This design was run with a modified .lib file in place of the original IHP SG13G2 PDK's. Gate delays, capacitances and power were changed (see the excerpt below), so these are not the results of the original IHP SG13G2. The PDK's .lef, .gds and wire RC files are unchanged.

$ cat src/rtl/lane_striper.sv
// Two-lane byte striper: a DEPTH-entry FIFO feeding two registered lanes round-robin.
// Optional sticky overflow detection is built when LANE_STRIPER_OVF_EN is defined.
module lane_striper #(
    parameter int unsigned DEPTH = 4
) (
    input  logic                     clk_f,
    input  logic                     reset,
    input  logic                     enable,
    input  logic [7:0]               data_in,
    input  logic                     valid_in,
    output logic                     in_ready,
    output logic [7:0]               data_out_0,
    output logic [7:0]               data_out_1,
    output logic                     valid_out_0,
    output logic                     valid_out_1,
    output logic [$clog2(DEPTH):0]   fifo_count,
    output logic                     overflow_err
);

    localparam int unsigned AW = $clog2(DEPTH);
    localparam int unsigned CW = AW + 1;

    logic [7:0]    mem [DEPTH];
    logic [AW-1:0] wr_ptr;
    logic [AW-1:0] rd_ptr;
    logic [AW-1:0] rd_ptr_p1;
    logic          nl;

    logic          push;
    logic [1:0]    pop_n;
    logic          ld0;
    logic          ld1;
    logic [7:0]    d0;
    logic [7:0]    d1;
    logic          nl_nxt;
    logic [CW-1:0] count_nxt;

    assign in_ready  = (fifo_count < CW'(DEPTH));
    assign push      = valid_in && in_ready;
    assign rd_ptr_p1 = rd_ptr + AW'(1);

    // Pop decision uses the pre-edge count, so a same-edge push is never popped.
    always_comb begin
        pop_n     = 2'd0;
        ld0       = 1'b0;
        ld1       = 1'b0;
        d0        = data_out_0;
        d1        = data_out_1;
        nl_nxt    = nl;
        if (enable) begin
            if (fifo_count == CW'(0))
                pop_n = 2'd0;
            else if (fifo_count == CW'(1))
                pop_n = 2'd1;
            else
                pop_n = 2'd2;
        end
        if (pop_n != 2'd0) begin
            if (!nl) begin
                ld0 = 1'b1;
                d0  = mem[rd_ptr];
            end else begin
                ld1 = 1'b1;
                d1  = mem[rd_ptr];
            end
        end
        if (pop_n == 2'd2) begin
            if (!nl) begin
                ld1 = 1'b1;
                d1  = mem[rd_ptr_p1];
            end else begin
                ld0 = 1'b1;
                d0  = mem[rd_ptr_p1];
            end
        end
        if (pop_n == 2'd1)
            nl_nxt = ~nl;
        count_nxt = fifo_count + CW'(push) - CW'(pop_n);
    end

    // Storage has no reset; clearing the pointers discards the contents.
    always_ff @(posedge clk_f) begin
        if (push)
            mem[wr_ptr] <= data_in;
    end

    always_ff @(posedge clk_f or posedge reset) begin
        if (reset) begin
            wr_ptr      <= '0;
            rd_ptr      <= '0;
            fifo_count  <= '0;
            nl          <= 1'b0;
            data_out_0  <= 8'h00;
            data_out_1  <= 8'h00;
            valid_out_0 <= 1'b0;
            valid_out_1 <= 1'b0;
        end else begin
            if (push)
                wr_ptr <= wr_ptr + AW'(1);
            rd_ptr      <= rd_ptr + AW'(pop_n);
            fifo_count  <= count_nxt;
            nl          <= nl_nxt;
            data_out_0  <= d0;
            data_out_1  <= d1;
            valid_out_0 <= ld0;
            valid_out_1 <= ld1;
        end
    end

`ifdef LANE_STRIPER_OVF_EN
    // Sticky until reset: a byte offered while full is dropped and flagged.
    always_ff @(posedge clk_f or posedge reset) begin
        if (reset)
            overflow_err <= 1'b0;
        else if (valid_in && (fifo_count == CW'(DEPTH)))
            overflow_err <= 1'b1;
    end
`else
    assign overflow_err = 1'b0;
`endif

endmodule

$ cat config.mk
export PLATFORM = ihp-sg13g2
export DESIGN_NAME = lane_striper
export DESIGN_NICKNAME = d
export VERILOG_FILES = /design/src/rtl/lane_striper.sv
export SDC_FILE = /design/constraint.sdc
export NUM_CORES = 1
export LEC_CHECK = 0
export BUFFER_PORTS_ARGS = -buffer_cell sg13g2_buf_2
export CORE_AREA = 20 20 148 126
export CTS_CLUSTER_DIAMETER = 120
export DETAILED_ROUTE_END_ITERATION = 16
export DIE_AREA = 0 0 168 146
export GPL_ROUTABILITY_DRIVEN = 0
export LIB_FILES = /design/modified/sg13g2_stdcell_typ_1p20V_25C.lib
export PLACE_DENSITY = 0.71
export SLEW_MARGIN = 20
export SYNTH_ARGS = -nofsm -noshare
export SYNTH_HDL_FRONTEND = slang
export SYNTH_SLANG_ARGS = --single-unit
$ cat constraint.sdc
create_clock -name clk_f -period 2.4 [get_ports clk_f]
set_input_delay 0.6 -clock clk_f [delete_from_list [all_inputs] [get_ports clk_f]]
set_output_delay 0.6 -clock clk_f [all_outputs]
set_load 0.1 [all_outputs]
$ cat ihp-sg13g2_excerpts/config.mk
# Some lines of ihp-sg13g2/config.mk
# The design's config.mk overrides what is set with ?=.
export DONT_USE_CELLS += \
sg13g2_lgcp_1 \
sg13g2_sighold \
sg13g2_slgcp_1 \
sg13g2_dfrbp_2
export IO_PLACER_V ?= Metal2
export IO_PLACER_H ?= Metal3
export CORE_MARGIN ?= 17.5
export PLACE_DENSITY ?= 0.65
export MIN_ROUTING_LAYER    ?= Metal2
export MAX_ROUTING_LAYER    ?= Metal5
$ cat ihp-sg13g2_excerpts/tech.lef
# Some lines of ihp-sg13g2/lef/sg13g2_tech.lef
LAYER Metal1
  TYPE ROUTING ;
  DIRECTION HORIZONTAL ;
  PITCH 0.42 ;
  WIDTH 0.16 ;
END Metal1
LAYER Metal2
  TYPE ROUTING ;
  DIRECTION VERTICAL ;
  PITCH 0.48 ;
  WIDTH 0.20 ;
END Metal2
LAYER Metal3
  TYPE ROUTING ;
  DIRECTION HORIZONTAL ;
  PITCH 0.42 ;
  WIDTH 0.20 ;
END Metal3
LAYER Metal4
  TYPE ROUTING ;
  DIRECTION VERTICAL ;
  PITCH 0.48 ;
  WIDTH 0.20 ;
END Metal4
LAYER Metal5
  TYPE ROUTING ;
  DIRECTION HORIZONTAL ;
  PITCH 0.42 ;
  WIDTH 0.20 ;
END Metal5
# Some lines of ihp-sg13g2/lef/sg13g2_stdcell.lef
SITE CoreSite
  CLASS CORE ;
  SIZE 0.48 BY 3.78 ;
END CoreSite
$ cat ihp-sg13g2_excerpts/setRC.tcl
# Some lines of ihp-sg13g2/setRC.tcl
# kohm/um and pF/um, for estimates until the routed wires are extracted.
set_layer_rc -layer Metal2 -resistance 2.53519E-03 -capacitance 1.69121E-04
set_layer_rc -layer Metal3 -resistance 1.54329E-03 -capacitance 1.82832E-04
set_layer_rc -layer Metal4 -resistance 6.31424E-04 -capacitance 1.66454E-04
set_layer_rc -layer Metal5 -resistance 6.84051E-04 -capacitance 8.57431E-05
set_wire_rc -signal -resistance 2.07259E-03 -capacitance 1.73072E-04
set_wire_rc -clock -resistance 2.48603E-03 -capacitance 1.44812E-04
$ cat ihp-sg13g2_excerpts/modified/cells.lib
/* modified .lib: these are not the original PDK's values */
/* Excerpt of the modified library that the flow read. Cells: for some kinds of gate, the type with
   the most instances after synthesis of run 1. It also covers part of the worst setup path after
   synthesis of run 1. Delay tables are given for some arcs of that path, cut to the rows and
   columns near its slews and loads. Of an arc's conditions, only those that set its delay on the
   path are kept. Further tables are examples, with their first few index points only. Other cells,
   attributes and tables are omitted. */
/* /design/modified/sg13g2_stdcell_typ_1p20V_25C.lib (modified) */
library (sg13g2_stdcell_typ_1p20V_25C) {
  delay_model : table_lookup;
  capacitive_load_unit (1,pf);
  leakage_power_unit : "1pW";
  time_unit : "1ns";
  voltage_unit : "1V";
  nom_voltage : 1.2;
  power_lut_template (POWER_7x7ds1) {
    variable_1 : input_transition_time;
    variable_2 : total_output_net_capacitance;
  }
  lu_table_template (TIMING_DELAY_7x7ds1) {
    variable_1 : input_net_transition;
    variable_2 : total_output_net_capacitance;
  }
  power_lut_template (passive_POWER_7x1ds1) {
    variable_1 : input_transition_time;
  }
  cell (sg13g2_a21o_1) {
    area : 12.7008;
    pin (X) {
      direction : "output";
      function : "((A1*A2)+B1)";
      timing () {
        related_pin : "A1";
        timing_sense : positive_unate;
        timing_type : combinational;
        when : "!B1";
        cell_rise (TIMING_DELAY_7x7ds1) {
          index_1 ("0.3294, 0.6408");
          index_2 ("0.001, 0.0234");
          values ( \
            "0.310561, 0.437382", \
            "0.402, 0.537732" \
          );
        }
      }
    }
    pin (A1) {
      direction : "input";
      capacitance : 0.0026904;
    }
    pin (A2) {
      direction : "input";
      capacitance : 0.00277927;
    }
    pin (B1) {
      direction : "input";
      capacitance : 0.00260531;
    }
  }
  cell (sg13g2_a221oi_1) {
    area : 14.5152;
    cell_leakage_power : 184.692;
    pin (Y) {
      direction : "output";
      function : "!((A1*A2)+(B1*B2)+C1)";
    }
    pin (A1) {
      direction : "input";
      capacitance : 0.00293688;
    }
    pin (A2) {
      direction : "input";
      capacitance : 0.00297245;
    }
    pin (B1) {
      direction : "input";
      capacitance : 0.00289528;
    }
    pin (B2) {
      direction : "input";
      capacitance : 0.00299038;
    }
    pin (C1) {
      direction : "input";
      capacitance : 0.00282734;
    }
  }
  cell (sg13g2_and3_1) {
    area : 12.7008;
    cell_leakage_power : 325.59;
    pin (X) {
      direction : "output";
      function : "(A*B*C)";
      timing () {
        related_pin : "A";
        timing_sense : positive_unate;
        timing_type : combinational;
        cell_rise (TIMING_DELAY_7x7ds1) {
          index_1 ("0.0186, 0.0966");
          index_2 ("0.001, 0.0234");
          values ( \
            "0.112376, 0.206885", \
            "0.152125, 0.247273" \
          );
        }
      }
      internal_power () {
        related_pin : "C";
        rise_power (POWER_7x7ds1) {
          index_1 ("0.0186, 0.0966, 0.174");
          index_2 ("0.001, 0.0234");
          values ( \
            "0.0092932, 0.00962559", \
            "0.00909211, 0.00942632", \
            "0.0090568, 0.00930184" \
          );
        }
      }
    }
    pin (A) {
      direction : "input";
      capacitance : 0.00240893;
    }
    pin (B) {
      direction : "input";
      capacitance : 0.00238869;
    }
    pin (C) {
      direction : "input";
      capacitance : 0.00239636;
    }
  }
  cell (sg13g2_buf_8) {
    area : 23.5872;
    cell_leakage_power : 1378.45;
    pin (X) {
      direction : "output";
      function : "A";
      timing () {
        related_pin : "A";
        timing_sense : positive_unate;
        timing_type : combinational;
        cell_fall (TIMING_DELAY_7x7ds1) {
          index_1 ("0.3294, 0.6408");
          index_2 ("0.001, 0.1872, 0.312");
          values ( \
            "0.213696, 0.311857, 0.359542", \
            "0.278788, 0.389536, 0.438109" \
          );
        }
      }
    }
    pin (A) {
      direction : "input";
      capacitance : 0.00702394;
    }
  }
  cell (sg13g2_dfrbpq_1) {
    area : 48.9888;
    cell_leakage_power : 602.409;
    pin (Q) {
      direction : "output";
      function : "IQ";
      timing () {
        related_pin : "CLK";
        timing_sense : non_unate;
        timing_type : rising_edge;
        cell_fall (TIMING_DELAY_7x7ds1) {
          index_1 ("0.0186, 0.0966");
          index_2 ("0.0648, 0.108, 0.18");
          values ( \
            "0.40616, 0.535212, 0.749862", \
            "0.457246, 0.586094, 0.801367" \
          );
        }
      }
    }
    pin (CLK) {
      direction : "input";
      capacitance : 0.00235423;
      internal_power () {
        rise_power (passive_POWER_7x1ds1) {
          index_1 ("0.0186, 0.0966, 0.174");
          values ( \
            "0.0114887, 0.0110869, 0.0111144" \
          );
        }
      }
    }
    pin (D) {
      direction : "input";
      capacitance : 0.00120668;
    }
    pin (RESET_B) {
      direction : "input";
      capacitance : 0.00432366;
    }
    ff (IQ,IQN) {
      clear : "RESET_B'";
      clocked_on : "CLK";
      next_state : "D";
    }
  }
  cell (sg13g2_inv_1) {
    area : 5.4432;
    cell_leakage_power : 88.2045;
    pin (Y) {
      direction : "output";
      function : "!(A)";
      timing () {
        related_pin : "A";
        timing_sense : negative_unate;
        timing_type : combinational;
        cell_rise (TIMING_DELAY_7x7ds1) {
          index_1 ("0.0186, 0.0966");
          index_2 ("0.0648, 0.108, 0.18");
          values ( \
            "0.255379, 0.408198, 0.663261", \
            "0.312257, 0.465213, 0.721341" \
          );
        }
      }
    }
    pin (A) {
      direction : "input";
      capacitance : 0.00272408;
    }
  }
  cell (sg13g2_mux2_1) {
    area : 18.144;
    cell_leakage_power : 477.898;
    pin (X) {
      direction : "output";
      function : "(!S*A0)+(S*A1)";
      timing () {
        related_pin : "A0";
        timing_sense : positive_unate;
        timing_type : combinational;
        cell_rise (TIMING_DELAY_7x7ds1) {
          index_1 ("0.0186, 0.0966, 0.174");
          index_2 ("0.001, 0.0234, 0.039");
          values ( \
            "0.0769849, 0.1458, 0.189055", \
            "0.111591, 0.18073, 0.22408", \
            "0.13514, 0.20515, 0.248638" \
          );
        }
      }
      internal_power () {
        related_pin : "S";
        rise_power (POWER_7x7ds1) {
          index_1 ("0.0186, 0.0966");
          index_2 ("0.001, 0.0234");
          values ( \
            "0.0112552, 0.0117271", \
            "0.0111419, 0.0115899" \
          );
        }
      }
    }
    pin (A0) {
      direction : "input";
      capacitance : 0.00278055;
    }
    pin (A1) {
      direction : "input";
      capacitance : 0.00288461;
    }
    pin (S) {
      direction : "input";
      capacitance : 0.00505031;
    }
  }
  cell (sg13g2_nand3b_1) {
    area : 12.7008;
    cell_leakage_power : 220.619;
    pin (Y) {
      direction : "output";
      function : "!(!A_N*B*C)";
      timing () {
        related_pin : "A_N";
        timing_sense : positive_unate;
        timing_type : combinational;
        cell_rise (TIMING_DELAY_7x7ds1) {
          index_1 ("0.0186, 0.0966, 0.174");
          index_2 ("0.001, 0.0234, 0.039");
          values ( \
            "0.0543588, 0.118305, 0.161204", \
            "0.0874635, 0.152036, 0.195079", \
            "0.108487, 0.173497, 0.216598" \
          );
        }
      }
    }
    pin (A_N) {
      direction : "input";
      capacitance : 0.00255594;
    }
    pin (B) {
      direction : "input";
      capacitance : 0.00341905;
    }
    pin (C) {
      direction : "input";
      capacitance : 0.00343832;
    }
  }
  cell (sg13g2_nor2_1) {
    area : 7.2576;
    cell_leakage_power : 169.164;
    pin (Y) {
      direction : "output";
      function : "!(A+B)";
      timing () {
        related_pin : "A";
        timing_sense : negative_unate;
        timing_type : combinational;
        cell_rise (TIMING_DELAY_7x7ds1) {
          index_1 ("0.0186, 0.0966");
          index_2 ("0.001, 0.0234, 0.039");
          values ( \
            "0.070892, 0.29223, 0.443956", \
            "0.110882, 0.344828, 0.497064" \
          );
        }
      }
    }
    pin (A) {
      direction : "input";
      capacitance : 0.00279743;
    }
    pin (B) {
      direction : "input";
      capacitance : 0.00268554;
    }
  }
  cell (sg13g2_o21ai_1) {
    area : 9.072;
    cell_leakage_power : 244.415;
    pin (Y) {
      direction : "output";
      function : "!((A1+A2)*B1)";
      timing () {
        related_pin : "B1";
        timing_sense : negative_unate;
        timing_type : combinational;
        when : "(!A1 * A2)";
        cell_fall (TIMING_DELAY_7x7ds1) {
          index_1 ("0.0186, 0.0966");
          index_2 ("0.001, 0.0234");
          values ( \
            "0.0448828, 0.184369", \
            "0.0754385, 0.24241" \
          );
        }
      }
    }
    pin (A1) {
      direction : "input";
      capacitance : 0.00276467;
    }
    pin (A2) {
      direction : "input";
      capacitance : 0.00273929;
    }
    pin (B1) {
      direction : "input";
      capacitance : 0.0026319;
    }
  }
  cell (sg13g2_or3_1) {
    area : 12.7008;
    cell_leakage_power : 153.623;
    pin (X) {
      direction : "output";
      function : "(A+B+C)";
      timing () {
        related_pin : "A";
        timing_sense : positive_unate;
        timing_type : combinational;
        cell_rise (TIMING_DELAY_7x7ds1) {
          index_1 ("0.0186, 0.0966, 0.174");
          index_2 ("0.001, 0.0234, 0.039");
          values ( \
            "0.0819866, 0.16789, 0.223402", \
            "0.133911, 0.220316, 0.275777", \
            "0.169214, 0.257005, 0.312417" \
          );
        }
      }
    }
    pin (A) {
      direction : "input";
      capacitance : 0.00272394;
    }
    pin (B) {
      direction : "input";
      capacitance : 0.00265401;
    }
    pin (C) {
      direction : "input";
      capacitance : 0.00252323;
    }
  }
  cell (sg13g2_tiehi) {
    area : 7.2576;
    cell_leakage_power : 74.3246;
    pin (L_HI) {
      direction : "output";
      function : "1";
    }
  }
  cell (sg13g2_xnor2_1) {
    area : 14.5152;
    cell_leakage_power : 282.412;
    pin (Y) {
      direction : "output";
      function : "!(A^B)";
      timing () {
        related_pin : "A";
        timing_sense : non_unate;
        timing_type : combinational;
        cell_rise (TIMING_DELAY_7x7ds1) {
          index_1 ("0.0186, 0.0966, 0.174");
          index_2 ("0.001, 0.0234");
          values ( \
            "0.0886656, 0.303856", \
            "0.133559, 0.35629", \
            "0.161447, 0.401578" \
          );
        }
      }
    }
    pin (A) {
      direction : "input";
      capacitance : 0.0047223;
    }
    pin (B) {
      direction : "input";
      capacitance : 0.00427418;
    }
  }
}
# results with the modified .lib
== Yosys cells after proc, flatten, opt, wreduce, memory -nomap -nowiden ==
Memory sizes are Yosys's and may differ from the RTL's.
Cells that the tools add are included.
Cells by class
  add/subtract/negate cells: 5
  order comparisons: 1
  eq/ne operators: 3
  mux-type cells: 21
  bitwise logic cells: 1
  reductions and logical operators: 3
Operators with widths (number)
  $mux 8: 8
  $mux 1: 10
  $mux 2: 3
  $add 2x1->2 const B: 2
  $add 3x1->3: 1
  $eq 3x1->1 const B: 1
  $logic_not 3->1: 1
  $lt 3x3->1 const B: 1
  $sub 3x2->3: 1
  $add 2x2->2: 1
  $eq 2x1->1 const B: 1
  $eq 2x2->1 const B: 1
  $reduce_bool 2->1: 1
  $logic_and 1x1->1: 1
  $not 1->1: 1
Storage, ports and cells
  register bits: 26
  bits in writable memories: 32
  input port bits: 12
  memories: 1
Memories
  mem: depth 4, bits a word 8, rd ports 2, clocked after Yosys merged registers in 0, wr ports 1, line 23  | logic [7:0] mem [DEPTH];

== Logic depth before layout (Yosys ltp) ==
Gate-level depths: netlist of run 1.
  depth after elaboration: 8
  gate-level depth with buffers: 6
  gate-level depth less buffers: 3

== Worst setup path after synthesis of run 1 ==
Ideal clock, no wire load.
  path kind: reg2reg
  from: register fifo_count[2]
  to: register fifo_count[2]
  setup time: 214 ps
  data arrival time: 1662 ps
  data required time: 2186 ps
  setup slack: 523 ps
  cell stages (with the launch flop): 5
  path buffers: 1
  path through: dfrbpq_1 -> buf_8 -> inv_1 -> a21o_1 -> o21ai_1
On the way
  elaborated cells on any way between the ends: 9
  classes of those cells: add/sub (2); order compare (1); eq/ne (1); mux (3); reduce/logical (2)
RTL lines
  start, declared: line 16  | output logic [$clog2(DEPTH):0] fifo_count,
  start signal, assigned: line 101  | fifo_count <= count_nxt;
  $lt 3x3->1: line 38  | assign in_ready = (fifo_count < CW'(DEPTH));
  named net in_ready: line 11  | output logic in_ready,
  $logic_and 1x1->1: line 39  | assign push = valid_in && in_ready;
  $add 3x1->3: line 78  | count_nxt = fifo_count + CW'(push) - CW'(pop_n);
  $sub 3x2->3: line 78
  named net count_nxt[2]: line 36  | logic [CW-1:0] count_nxt;
The timed path passes the listed nets, and every way through them passes these cells.
A chain may end at the register's enable or synchronous reset.

== Worst setup path after layout of run 1 ==
  from: register fifo_count[2]
  to: output in_ready
On the way
  cells in the longest elaborated chain, start to end: 1
Ends and longest elaborated chain (line)
  $lt 3x3->1: 38
  end, declared: 11
No other way between the ends.

== The excerpt's cells in the synthesized netlist of run 1 ==
Instances and area
  dfrbpq_1: number 58, area of all instances 2841.4 um2
  mux2_1: number 33, area of all instances 598.8 um2
  and3_1: number 30, area of all instances 381.0 um2
  inv_1: number 22, area of all instances 119.8 um2
  a221oi_1: number 16, area of all instances 232.2 um2
  or3_1: number 16, area of all instances 203.2 um2
  buf_8: number 9, area of all instances 212.3 um2
  nand3b_1: number 4, area of all instances 50.8 um2
  o21ai_1: number 4, area of all instances 36.3 um2
  xnor2_1: number 3, area of all instances 43.5 um2
  nor2_1: number 3, area of all instances 21.8 um2
  a21o_1: number 2, area of all instances 25.4 um2
  tiehi: number 1, area of all instances 7.3 um2
  other types (16): number 54, area of all instances 1030.5 um2
  total: number 255, area of all instances 5804.2 um2

== Worst setup path after synthesis of run 1, arc by arc ==
Ideal clock, no wire load.
Launch
  path kind: reg2reg
  launch clock arrival: 0.0000 ns
Arc by arc
  dfrbpq_1: arc CLK to Q, edge in and out rise to fall, slew at the input 0.0000 ns, fanout 2, load capacitance 0.1069 pF, arc delay 0.5198 ns, arrival at the output 0.5198 ns
  buf_8: arc A to X, edge in and out fall to fall, slew at the input 0.4428 ns, fanout 8, load capacitance 0.0212 pF, arc delay 0.2485 ns, arrival at the output 0.7683 ns
  inv_1: arc A to Y, edge in and out fall to rise, slew at the input 0.0556 ns, fanout 4, load capacitance 0.1082 pF, arc delay 0.4361 ns, arrival at the output 1.2044 ns
  a21o_1: arc A1 to X, edge in and out rise to rise, slew at the input 0.5650 ns, fanout 1, load capacitance 0.0027 pF, arc delay 0.3899 ns, arrival at the output 1.5944 ns
  o21ai_1: arc B1 to Y, edge in and out rise to fall, slew at the input 0.0738 ns, fanout 1, load capacitance 0.0012 pF, arc delay 0.0680 ns, arrival at the output 1.6624 ns
At the end point
  data arrival time: 1.6624 ns
  data required time: 2.1856 ns
  setup slack: 0.5232 ns

# results with the modified .lib
==> impl_results.md, run 1 <==
* Status: finished, violations left
* Failing checks: fanout limit
* Top post-synthesis cells by area: dfrbpq_1, mux4_1, mux2_1
* Post-DRT Antenna Nets at 0
* IO Pins at 35
* Fin cells at 350
* Post-Syn Area at 5800 sq um
* Setup TNS at 0 ns
* Floorplan Core Area at ~13,000 sq um
* Fraction of layout cells with a size suffix above 1 at 15.1%
* Fmax at 522 MHz
* Setup violators final at 0
* H-tree levels at 4
* CTS sink count at 58
* Metal2 global-route usage at 12.8%
* CP max-delay cell: buf_2
* Clock buffer depth at 2
* Via count at between 2,000 and 2,500
* Die W at 168 microns
* Die Ht at 146 microns
* Most common cell after layout, fill and taps aside: dfrbpq_1
* GR Util All Layers at under 10%
* CTS tree: built
* Share of the synthesized area in the top cell type at 49.0%
* Synth-to-Final Area Change at 13.3%
* Global-route wire length before repair at roughly 15,000 microns
* Via count of the first global-routing pass at 2,342
* CTS root buf: buf_4
* Initial Utilization at between 40% and 50%
* Placed inst area at 6150 sq um
* Drt total wl at 9370 microns
* Worst-skew pair later-pin latency at ~0.42 ns
* Final core utilization at 50.5%
* Num CTS Buffers at 17
* Synth Register Bits at 58
* VDD IR max at 4.32 mV
* Critical-path maximum fanout at 7
* Max Cap Viol at 0
* Crit start category: flop
* Metal3 Usage GRT at 9.71%
* Row count at 27
* Post-Syn Instances at roughly 260
* Top_reg_cell synth: dfrbpq_1
* Setup repair after global routing missed its margin: false
* DR vias/cell at between 6 and 7
* DR iter-0 viols at 126
* IO Port Bufs at 33
* Tap cells at 0
* Dpl hpwl at 7150 microns
* Pins over their fanout limit at 1
* Number of cells on the worst reg-to-reg path at 5
* Synthesized area per cell at 22.8 sq um
* # hold bufs at CTS at 0
* Required time worst endpoint at ~1.8 ns
* Fin. Hold Viols at 0
* Tightest Hold Check Type: flop to flop
* Worst setup EP type: output port
* Global routing usage on Metal4 at 0%
* Detailed Routing Iterations Pass 1 at 4
* Slew Limit Fails at 0
* Final Cell Area at 6580 sq um
* Pleak at 596 nW
* Worst setup path category: flop to output port
* Clock skew at 0.00373 ns
* Post-CTS Setup Bufs at 0
* Antenna Cells at 0
* Slew headroom at 83.7%
* Area leader, netlist: dfrbpq_1
* Slew at the pin closest to its max-slew limit at 0.410 ns
* Worst EP arrival at 1.32 ns
* Top Usage Layer GRT: Metal2
* GRT overflow at 0
* Worst hold path depth at 1
* Power per cell area at 793 nW/um^2
* DR WL/cell at 26.8 microns
* PostCTS Resize Cnt at 0
* Register clock-pin slew on the reported worst setup and hold paths at 0.04 ns
* Die area at 24,500 sq um
* Period utilization at around 80%
* Placed Instances at 327
* Yosys cell types at 29
* Final #Nets at 358
* Most frequent cells in the layout: dfrbpq_1, buf_2, mux2_1, tiehi, buf_1
* Max incr delay on CP at around 0.3 ns
* CP cell instances: buf_1, inv_1, buf_2
* Initial antenna violation count at 0
* Period minus WS final at ~1.9 ns
* # DRC at 0
* Yosys warns at 1
* Seq/Total Area, Yosys at roughly half
* Largest net degree at the start of global routing at 17
sequential cells by signal, summed over array words and instances, names as in the netlist:
| name | flops |
|---|---|
| data_out_0 | 8 |
| mem | 32 |
| data_out_1 | 8 |
| fifo_count | 3 |
| wr_ptr | 2 |
| valid_out_0 | 1 |
| nl | 1 |
| valid_out_1 | 1 |
| rd_ptr | 2 |
path summary, 6_finish.rpt:
| path | startpoint | to | slack [ns] |
|---|---|---|---|
| setup / recovery | fifo_count[2] | in_ready | 0.48 |
| hold / removal | mem[3][0] | mem[3][0] | 0.42 |
| setup reg to reg | fifo_count[0] | data_out_0[2] | 0.72 |
| hold reg to reg | mem[3][0] | mem[3][0] | 0.42 |
| max in group asynchronous | reset | rd_ptr[1] | 1.36 |
| min in group asynchronous | reset | data_out_0[5] | 0.64 |
cell families after synthesis:
| kind of cell | count (synthesis) | synth area share (%) |
|---|---|---|
| and+or+nand+nor | 66 | 13.3 |
| DFF | 58 | 49.0 |
| muxes | 49 | 20.8 |
| buffers and inverters | 49 | 9.60 |
| AOI/OAI and AO/OA | 25 | 5.59 |
| xor gates and xnor gates | 6 | 1.50 |
| other | 2 | 0.250 |
power by group:
part           switching, mW  internal (mW)
clock network          0.247          0.505
registers              0.234           2.05
logic                   1.18          0.997
total                   1.66           3.56
cell type report:
class | instances | area (sq um)
clock buffers | 17 | 392
clock inverters | 6 | 32.7
fillers | 722 | 6460
inverters | 22 | 120
multi-input cells | 146 | 2390
flip-flops and latches | 58 | 2840
tie cells | 33 | 240
repair buffers | 68 | 559
worst max-delay path: cells and delay by family, from the launching register on:
family / cells / cell delay [ns]
buffers and inverters: 3 / 0.64
DFF: 1 / 0.26
synth_stat cells, types with 3 or more instances:
cell type,number
dfrbpq_1,58
buf_2,7
nor2_1,3
and3_1,30
buf_8,9
buf_1,4
inv_1,22
nand3b_1,4
buf_4,6
a221oi_1,16
xor2_1,3
xnor2_1,3
mux2_1,33
o21ai_1,4
mux4_1,16
or3_1,16
through the flow:
step | power (mW) | worst slack [ns] | hold slack [ns]
final | 5.21 | 0.483 | 0.419
after CTS | 5.25 | 0.460 | 0.409
after global routing | 5.45 | 0.340 | 0.388
after detailed placement | 4.48 | 0.448 | 0.404
after floorplan | 4.22 | 0.523 | 0.380
after global placement | 4.42 | 0.514 | 0.397
layer usage:
metal / share of wire [%] / vias up / routed length [microns]
Metal1: - / 1152 / -
Metal2: 52 / 972 / 4870
Metal3: 48 / 17 / 4460
Metal4: 0.47 / 0 / 44
Metal5: 0 / - / 0
No activity file was read; power rests on OpenSTA's default activity.
==> inputs of run 2 (changes only) <==
==> constraint.sdc (replaced) <==
create_clock -name clk_f -period 2 [get_ports clk_f]
set_input_delay 0.5 -clock clk_f [delete_from_list [all_inputs] [get_ports clk_f]]
set_output_delay 0.5 -clock clk_f [all_outputs]
set_load 0.1 [all_outputs]
# results with the modified .lib
==> impl_results.md, run 2 (synthesized netlist as in run 1, its figures left out) <==
* CTS tree: built
* Most common cell after layout, fill and taps aside: dfrbpq_1
* Failing checks: fanout limit
* Slew Limit Fails at 0 (unchanged)
* Pleak at 599 nW (+0.55%)
* Combinational share of power at 41.6% (about the same)
* Clock power frac at 14.5% (about the same)
* Global-route wire length before repair at 14,400 microns (-4.1%)
* CTS sink count at 58 (unchanged)
* Setup violators final at 0 (unchanged)
* CTS root buf: buf_4
* Antenna Cells at 0 (unchanged)
* Die W at 168 microns (unchanged)
* Global routing usage on Metal4 at 0% (unchanged)
* GR Util All Layers at 5.34% (-0.21 points)
* Clock buffer depth at 2 (unchanged)
* Worst setup EP type: output port
* Required time worst endpoint at 1.50 ns (-0.30 ns)
* Largest registers: mem (32), data_out_0 (8), data_out_1 (8)
* Metal3 Usage GRT at 9.46% (-0.25 points)
* Crit start category: flop
* Via count at 2,126 (-0.70%)
* PostCTS Resize Cnt at 0 (unchanged)
* Synth-to-Final Area Change at 13.4%
* Fin. Hold Viols at 0 (unchanged)
* Fraction of layout cells with a size suffix above 1 at 16.6% (+1.4 points)
* Largest net degree at the start of global routing at 17 (unchanged)
* Max reg flops at 32 (unchanged)
* Initial Utilization at 44.5% (unchanged)
* Power per cell area at 950 nW/um^2 (+20%)
* H-tree levels at 4 (unchanged)
* Number of cells on the worst reg-to-reg path at 6 (+1)
* Critical-path maximum fanout at 5 (-2)
* Tightest Hold Check Type: primary input to flop
* Sw Ratio at 31.7% (-0.11 points)
* Drt total wl at 9170 microns (-2.2%)
* Pins over their fanout limit at 1 (unchanged)
* Register clock-pin slew on the reported worst setup and hold paths at 0.04 ns (about the same)
* Floorplan Core Area at 13,000 sq um (unchanged)
* Worst hold path depth at 2 (+1)
* NetSw at 1.98 mW (+20%)
* Beginning of the worst hold path: data_in[2]
* Most frequent cells in the layout: dfrbpq_1, buf_2, mux2_1, tiehi, and3_1
* Worst setup path category: flop to output port
* Slew at the pin closest to its max-slew limit at 0.392 ns (-0.0176 ns)
* Footprint of the multi-input gates at 2390 sq um (unchanged)
* Die area at 24,500 sq um (unchanged)
* Row count at 27 (unchanged)
* Top Usage Layer GRT: Metal2
* RR Endpoint: data_out_1[2]
* DR iter-0 viols at 116 (-7.9%)
* Tap cells at 0 (unchanged)
* Fmax at 547 MHz
* IO Port Bufs at 33 (unchanged)
* Num CTS Buffers at 17 (unchanged)
* RR Startpoint: fifo_count[1]
* # hold bufs at CTS at 0 (unchanged)
* Placed inst area at 6160 sq um (+0.15%)
* # DRC at 0 (unchanged)
* Dpl hpwl at 7010 microns (-1.9%)
* Final #Nets at 358 (unchanged)
* Largest Register: mem
* Fin worst setup slack at 0.172 ns (-0.310 ns)
* Period utilization at 91.4%
* Post-CTS Setup Bufs at 0 (unchanged)
* Status: finished, violations left
* DR vias/cell at 6.07 (-0.70%)
* DR WL/cell at 26.2 microns (-2.2%)
* Initial antenna violation count at 0 (unchanged)
* Via count of the first global-routing pass at 2,324 (-0.77%)
* VDD IR max at 8.84 mV (+100%)
* Int Pwr at 4.27 mW (+20%)
* Die Ht at 146 microns (unchanged)
* Hold Path Sink: mem[0][2]
* Clock skew at 0.00439 ns (+0.000667 ns)
* Max Cap Viol at 0 (unchanged)
* Period minus WS final at 1.83 ns
* Reg2Reg Setup Slack at 0.44 ns (-0.28 ns)
* Slew headroom at 84.4% (+0.70 points)
* Setup TNS at 0 ns (unchanged)
* Register area at 2840 sq um (unchanged)
* Final Cell Area at 6580 sq um (+0.14%)
* GRT overflow at 0 (unchanged)
* Post-DRT Antenna Nets at 0 (unchanged)
* Detailed Routing Iterations Pass 1 at 4 (unchanged)
* Final core utilization at 50.5% (+0.070 points)
* Worst EP arrival at 1.33 ns (about the same)
* Worst-skew pair later-pin latency at 0.42 ns (about the same)
* Setup repair after global routing missed its margin: false
* Dpl ws at 0.128 ns (-0.320 ns)
* Fillers at 715 (-0.97%)
* IO Pins at 35 (unchanged)
* Flop pwr share at 43.9% (about the same)
* Metal2 global-route usage at 12.2% (-0.65 points)
-- run 2: per-stage QoR --
step                      std cells  hold WS, ns  power [mW]
after floorplan                 286        0.380        5.07
after global placement          327        0.396        5.31
after detailed placement        327        0.402        5.39
after CTS                       350        0.304        6.30
after global routing            350        0.292        6.54
final                           350        0.323        6.25
-- run 2: layout make-up --
| cell class | count | share of cell area, % |
|---|---|---|
| Sequential cell | 58 | 43.2 |
| Multi-Input combinational cell | 146 | 36.3 |
| Timing Repair Buffer | 68 | 8.62 |
| Clock buffer | 17 | 5.95 |
| Tie cell | 33 | 3.64 |
| Inverter | 22 | 1.82 |
| Clock inverter | 6 | 0.496 |
-- run 2: power by group through the flow --
stage | logic, mW | registers, mW | clock network (mW)
finish | 2.60 | 2.75 | 0.907
global route | 2.76 | 2.80 | 0.969
CTS | 2.63 | 2.75 | 0.924
floorplan | 1.78 | 3.29 | 0
global placement | 2.57 | 2.75 | 0
detailed placement | 2.61 | 2.77 | 0
-- run 2: per-layer routing --
layer / vias up / routed length (microns)
Metal5: - / 0
Metal4: 0 / 133
Metal3: 23 / 4380
Metal2: 956 / 4660
Metal1: 1147 / -
-- run 2: critical path, cell delays in order, from the launching register on --
cell	delay (ns)
dfrbpq_1	0.31
buf_1	0.19
inv_1	0.12
buf_2	0.29
-- run 2: worst max-delay path by stage --
| stage | startpoint | endpoint | slack, ns | cells after the start |
|---|---|---|---|---|
| 2_1_floorplan | fifo_count[2] | fifo_count[2] | 0.12 | 4 |
| 3_3_place_gp | enable | data_out_0[2] | 0.17 | 5 |
| 3_5_place_dp | enable | data_out_1[7] | 0.13 | 6 |
| 4_1_cts | fifo_count[2] | in_ready | 0.13 | 3 |
| 5_1_grt | fifo_count[2] | in_ready | 0.02 | 3 |
| 6_report | fifo_count[2] | in_ready | 0.17 | 3 |
==> inputs of run 3 (changes only) <==
--- a/config.mk
+++ b/config.mk
@@ -6,13 +6,13 @@
 export NUM_CORES = 1
 export LEC_CHECK = 0
 export BUFFER_PORTS_ARGS = -buffer_cell sg13g2_buf_2
-export CORE_AREA = 20 20 148 126
+export CORE_AREA = 20 20 136 116
 export CTS_CLUSTER_DIAMETER = 120
 export DETAILED_ROUTE_END_ITERATION = 16
-export DIE_AREA = 0 0 168 146
+export DIE_AREA = 0 0 156 136
 export GPL_ROUTABILITY_DRIVEN = 0
 export LIB_FILES = /design/modified/sg13g2_stdcell_typ_1p20V_25C.lib
-export PLACE_DENSITY = 0.71
+export PLACE_DENSITY = 0.83
 export SLEW_MARGIN = 20
 export SYNTH_ARGS = -nofsm -noshare
 export SYNTH_HDL_FRONTEND = slang
# results with the modified .lib
==> impl_results.md, run 3 (synthesized netlist as in run 1, its figures left out) <==
* Sw Ratio at 32.0% (+0.31 points)
* Dpl hpwl at 7030 microns (+0.36%)
* Setup repair after global routing missed its margin: false
* VDD IR max at 9.95 mV (+13%)
* Fillers at 515 (-28%)
* Detailed Routing Iterations Pass 1 at 4 (unchanged)
* WL Metal2 at 5020 microns (+7.9%)
* # hold bufs at CTS at 0 (unchanged)
* Worst EP arrival at 1.30 ns (-0.03 ns)
* Crit start category: flop
* Via count at 2,199 (+3.4%)
* Fmax at 556 MHz (+1.6%)
* Critical path buffer and inverter count at 3 (unchanged)
* Largest registers: mem (32), data_out_0 (8), data_out_1 (8)
* Flop pwr share at 43.5% (-0.4 points)
* DR vias/cell at 6.18 (+1.7%)
* Most frequent cells in the layout: dfrbpq_1, buf_2, buf_1, mux2_1, tiehi
* NetSw at 2.02 mW (+1.8%)
* Worst setup path category: flop to output port
* Period minus WS final at 1.80 ns (-0.0281 ns)
* Die W at 156 microns (-7.1%)
* Max reg flops at 32 (unchanged)
* CTS root buf: buf_4
* Final #Nets at 364 (+1.7%)
* CTS tree: built
* Fraction of layout cells with a size suffix above 1 at 15.2% (-1.4 points)
* Combinational share of power at 42.1% (+0.5 points)
* Dpl ws at 0.113 ns (-0.0148 ns)
* Global-route wire length before repair at 14,800 microns (+2.7%)
* DR WL/cell at 26.6 microns (+1.7%)
* Placed inst area at 6200 sq um (+0.59%)
* Metal3 WL at 4300 microns (-1.8%)
* Post-DRT Antenna Nets at 0 (unchanged)
* Final Cell Area at 6620 sq um (+0.55%)
* H-tree levels at 4 (unchanged)
* Initial antenna violation count at 0 (unchanged)
* Slew headroom at 85.0% (+0.59 points)
* Pins over their fanout limit at 1 (unchanged)
* Slew Limit Fails at 0 (unchanged)
* IO Port Bufs at 33 (unchanged)
* PostCTS Resize Cnt at 0 (unchanged)
* Required time worst endpoint at 1.50 ns (about the same)
* Setup violators final at 0 (unchanged)
* Clock power frac at 14.4% (about the same)
* Tightest Hold Check Type: primary input to flop
* GR Util All Layers at 6.42% (+1.1 points)
* Floorplan Core Area at 10,500 sq um (-19%)
* CTS sink count at 58 (unchanged)
* Largest net degree at the start of global routing at 17 (unchanged)
* Drt total wl at 9480 microns (+3.4%)
* Pleak at 392 nW (-35%)
* Max incr delay on CP at 0.29 ns (-0.02 ns)
* Most common cell after layout, fill and taps aside: dfrbpq_1
* Top layer in use: Metal4
* Failing checks: fanout limit
* Synth-to-Final Area Change at 14.1%
* Clock skew at 0.00474 ns (+0.000346 ns)
* Initial Utilization at 55.3% (+11 points)
* Int Pwr at 4.29 mW (+0.34%)
* DR iter-0 viols at 115 (-0.86%)
* Setup TNS at 0 ns (unchanged)
* GRT overflow at 0 (unchanged)
* Status: finished, violations left
* Worst setup EP type: output port
* Worst-skew pair later-pin latency at 0.42 ns (about the same)
* Slew at the pin closest to its max-slew limit at 0.377 ns (-0.0148 ns)
* Critical-path maximum fanout at 6 (+1)
* Num CTS Buffers at 17 (unchanged)
* Row count at 24 (-11%)
* Antenna Cells at 0 (unchanged)
* Fin. Hold Viols at 0 (unchanged)
* CP cell instances: buf_1, inv_1, buf_2
* Power per cell area at 952 nW/um^2 (+0.25%)
* Top delay family on crit path: buffers and inverters
* Die area at 21,200 sq um (-14%)
* Largest Register: mem
* Die Ht at 136 microns (-6.8%)
* Fin worst setup slack at 0.200 ns (+0.0281 ns)
* Via count of the first global-routing pass at 2,316 (-0.34%)
* # DRC at 0 (unchanged)
* Period utilization at 90.0% (-1.4 points)
* Max Cap Viol at 0 (unchanged)
* Post-CTS Setup Bufs at 0 (unchanged)
* IO Pins at 35 (unchanged)
* Clock buffer depth at 2 (unchanged)
* DR WL Metal4 at 156 microns (+17%)
* CP max-delay cell: buf_2
* Tap cells at 0 (unchanged)
* Register clock-pin slew on the reported worst setup and hold paths at 0.04 ns (about the same)
==> run 3: cell types whose count changed in the layout (fill, tap and decap cells not counted), sizes merged <==
cell,previous run,this run
buf,85,91
==> run 3: metal layers <==
layer / GRT usage [%] / up-vias
Metal4: 0 / 0
Metal1: - / 1160
Metal2: 15.9 / 997
Metal3: 10.4 / 42
Metal5: 0 / -
==> run 3: area by class of cell <==
class | instances | area (sq um) | area share [%]
inverter | 22 | 120 | 1.81
sequential | 58 | 2840 | 42.9
clock buffer | 17 | 392 | 5.92
tie | 33 | 240 | 3.62
clock inverter | 6 | 32.7 | 0.493
multi-input combinational | 146 | 2390 | 36.1
timing repair buffer | 74 | 604 | 9.13
==> run 3: final timing paths <==
check	slack [ns]	endpoint	startpoint	depth (start not counted)
max in group asynchronous	1.10	data_out_0[7]	reset	3
worst min register to register	0.42	mem[3][6]	mem[3][6]	1
worst min-delay path	0.33	mem[0][7]	data_in[7]	2
worst max register to register	0.40	mem[2][1]	fifo_count[2]	5
min in group asynchronous	0.51	data_out_0[3]	reset	2
worst max-delay path	0.20	in_ready	fifo_count[2]	3
==> run 3: worst reg2reg max path: cells and delay by family, from the launching register on <==
kind / cells / stage delay, ns
muxes: 1 / 0.25
and+or+nand+nor: 2 / 0.37
buffers and inverters: 2 / 0.56
DFF: 1 / 0.26
==> run 3: per-stage QoR <==
step	power [mW]	cells	utilization [%]	hold slack, ns
floorplan	5.07	286	-	0.380
global placement	5.31	333	59.0	0.397
detailed placement	5.42	333	59.0	0.405
CTS	6.34	356	63.1	0.309
global route	6.59	356	63.1	0.299
finish	6.30	356	63.1	0.325
==> run 3: power by group through the flow <==
stage | clock (mW) | sequential, mW | combinational, mW
6_report | 0.907 | 2.74 | 2.65
3_5_place_dp | 0 | 2.76 | 2.65
4_1_cts | 0.922 | 2.75 | 2.67
3_3_place_gp | 0 | 2.73 | 2.58
2_1_floorplan | 0 | 3.29 | 1.78
5_1_grt | 0.967 | 2.80 | 2.82
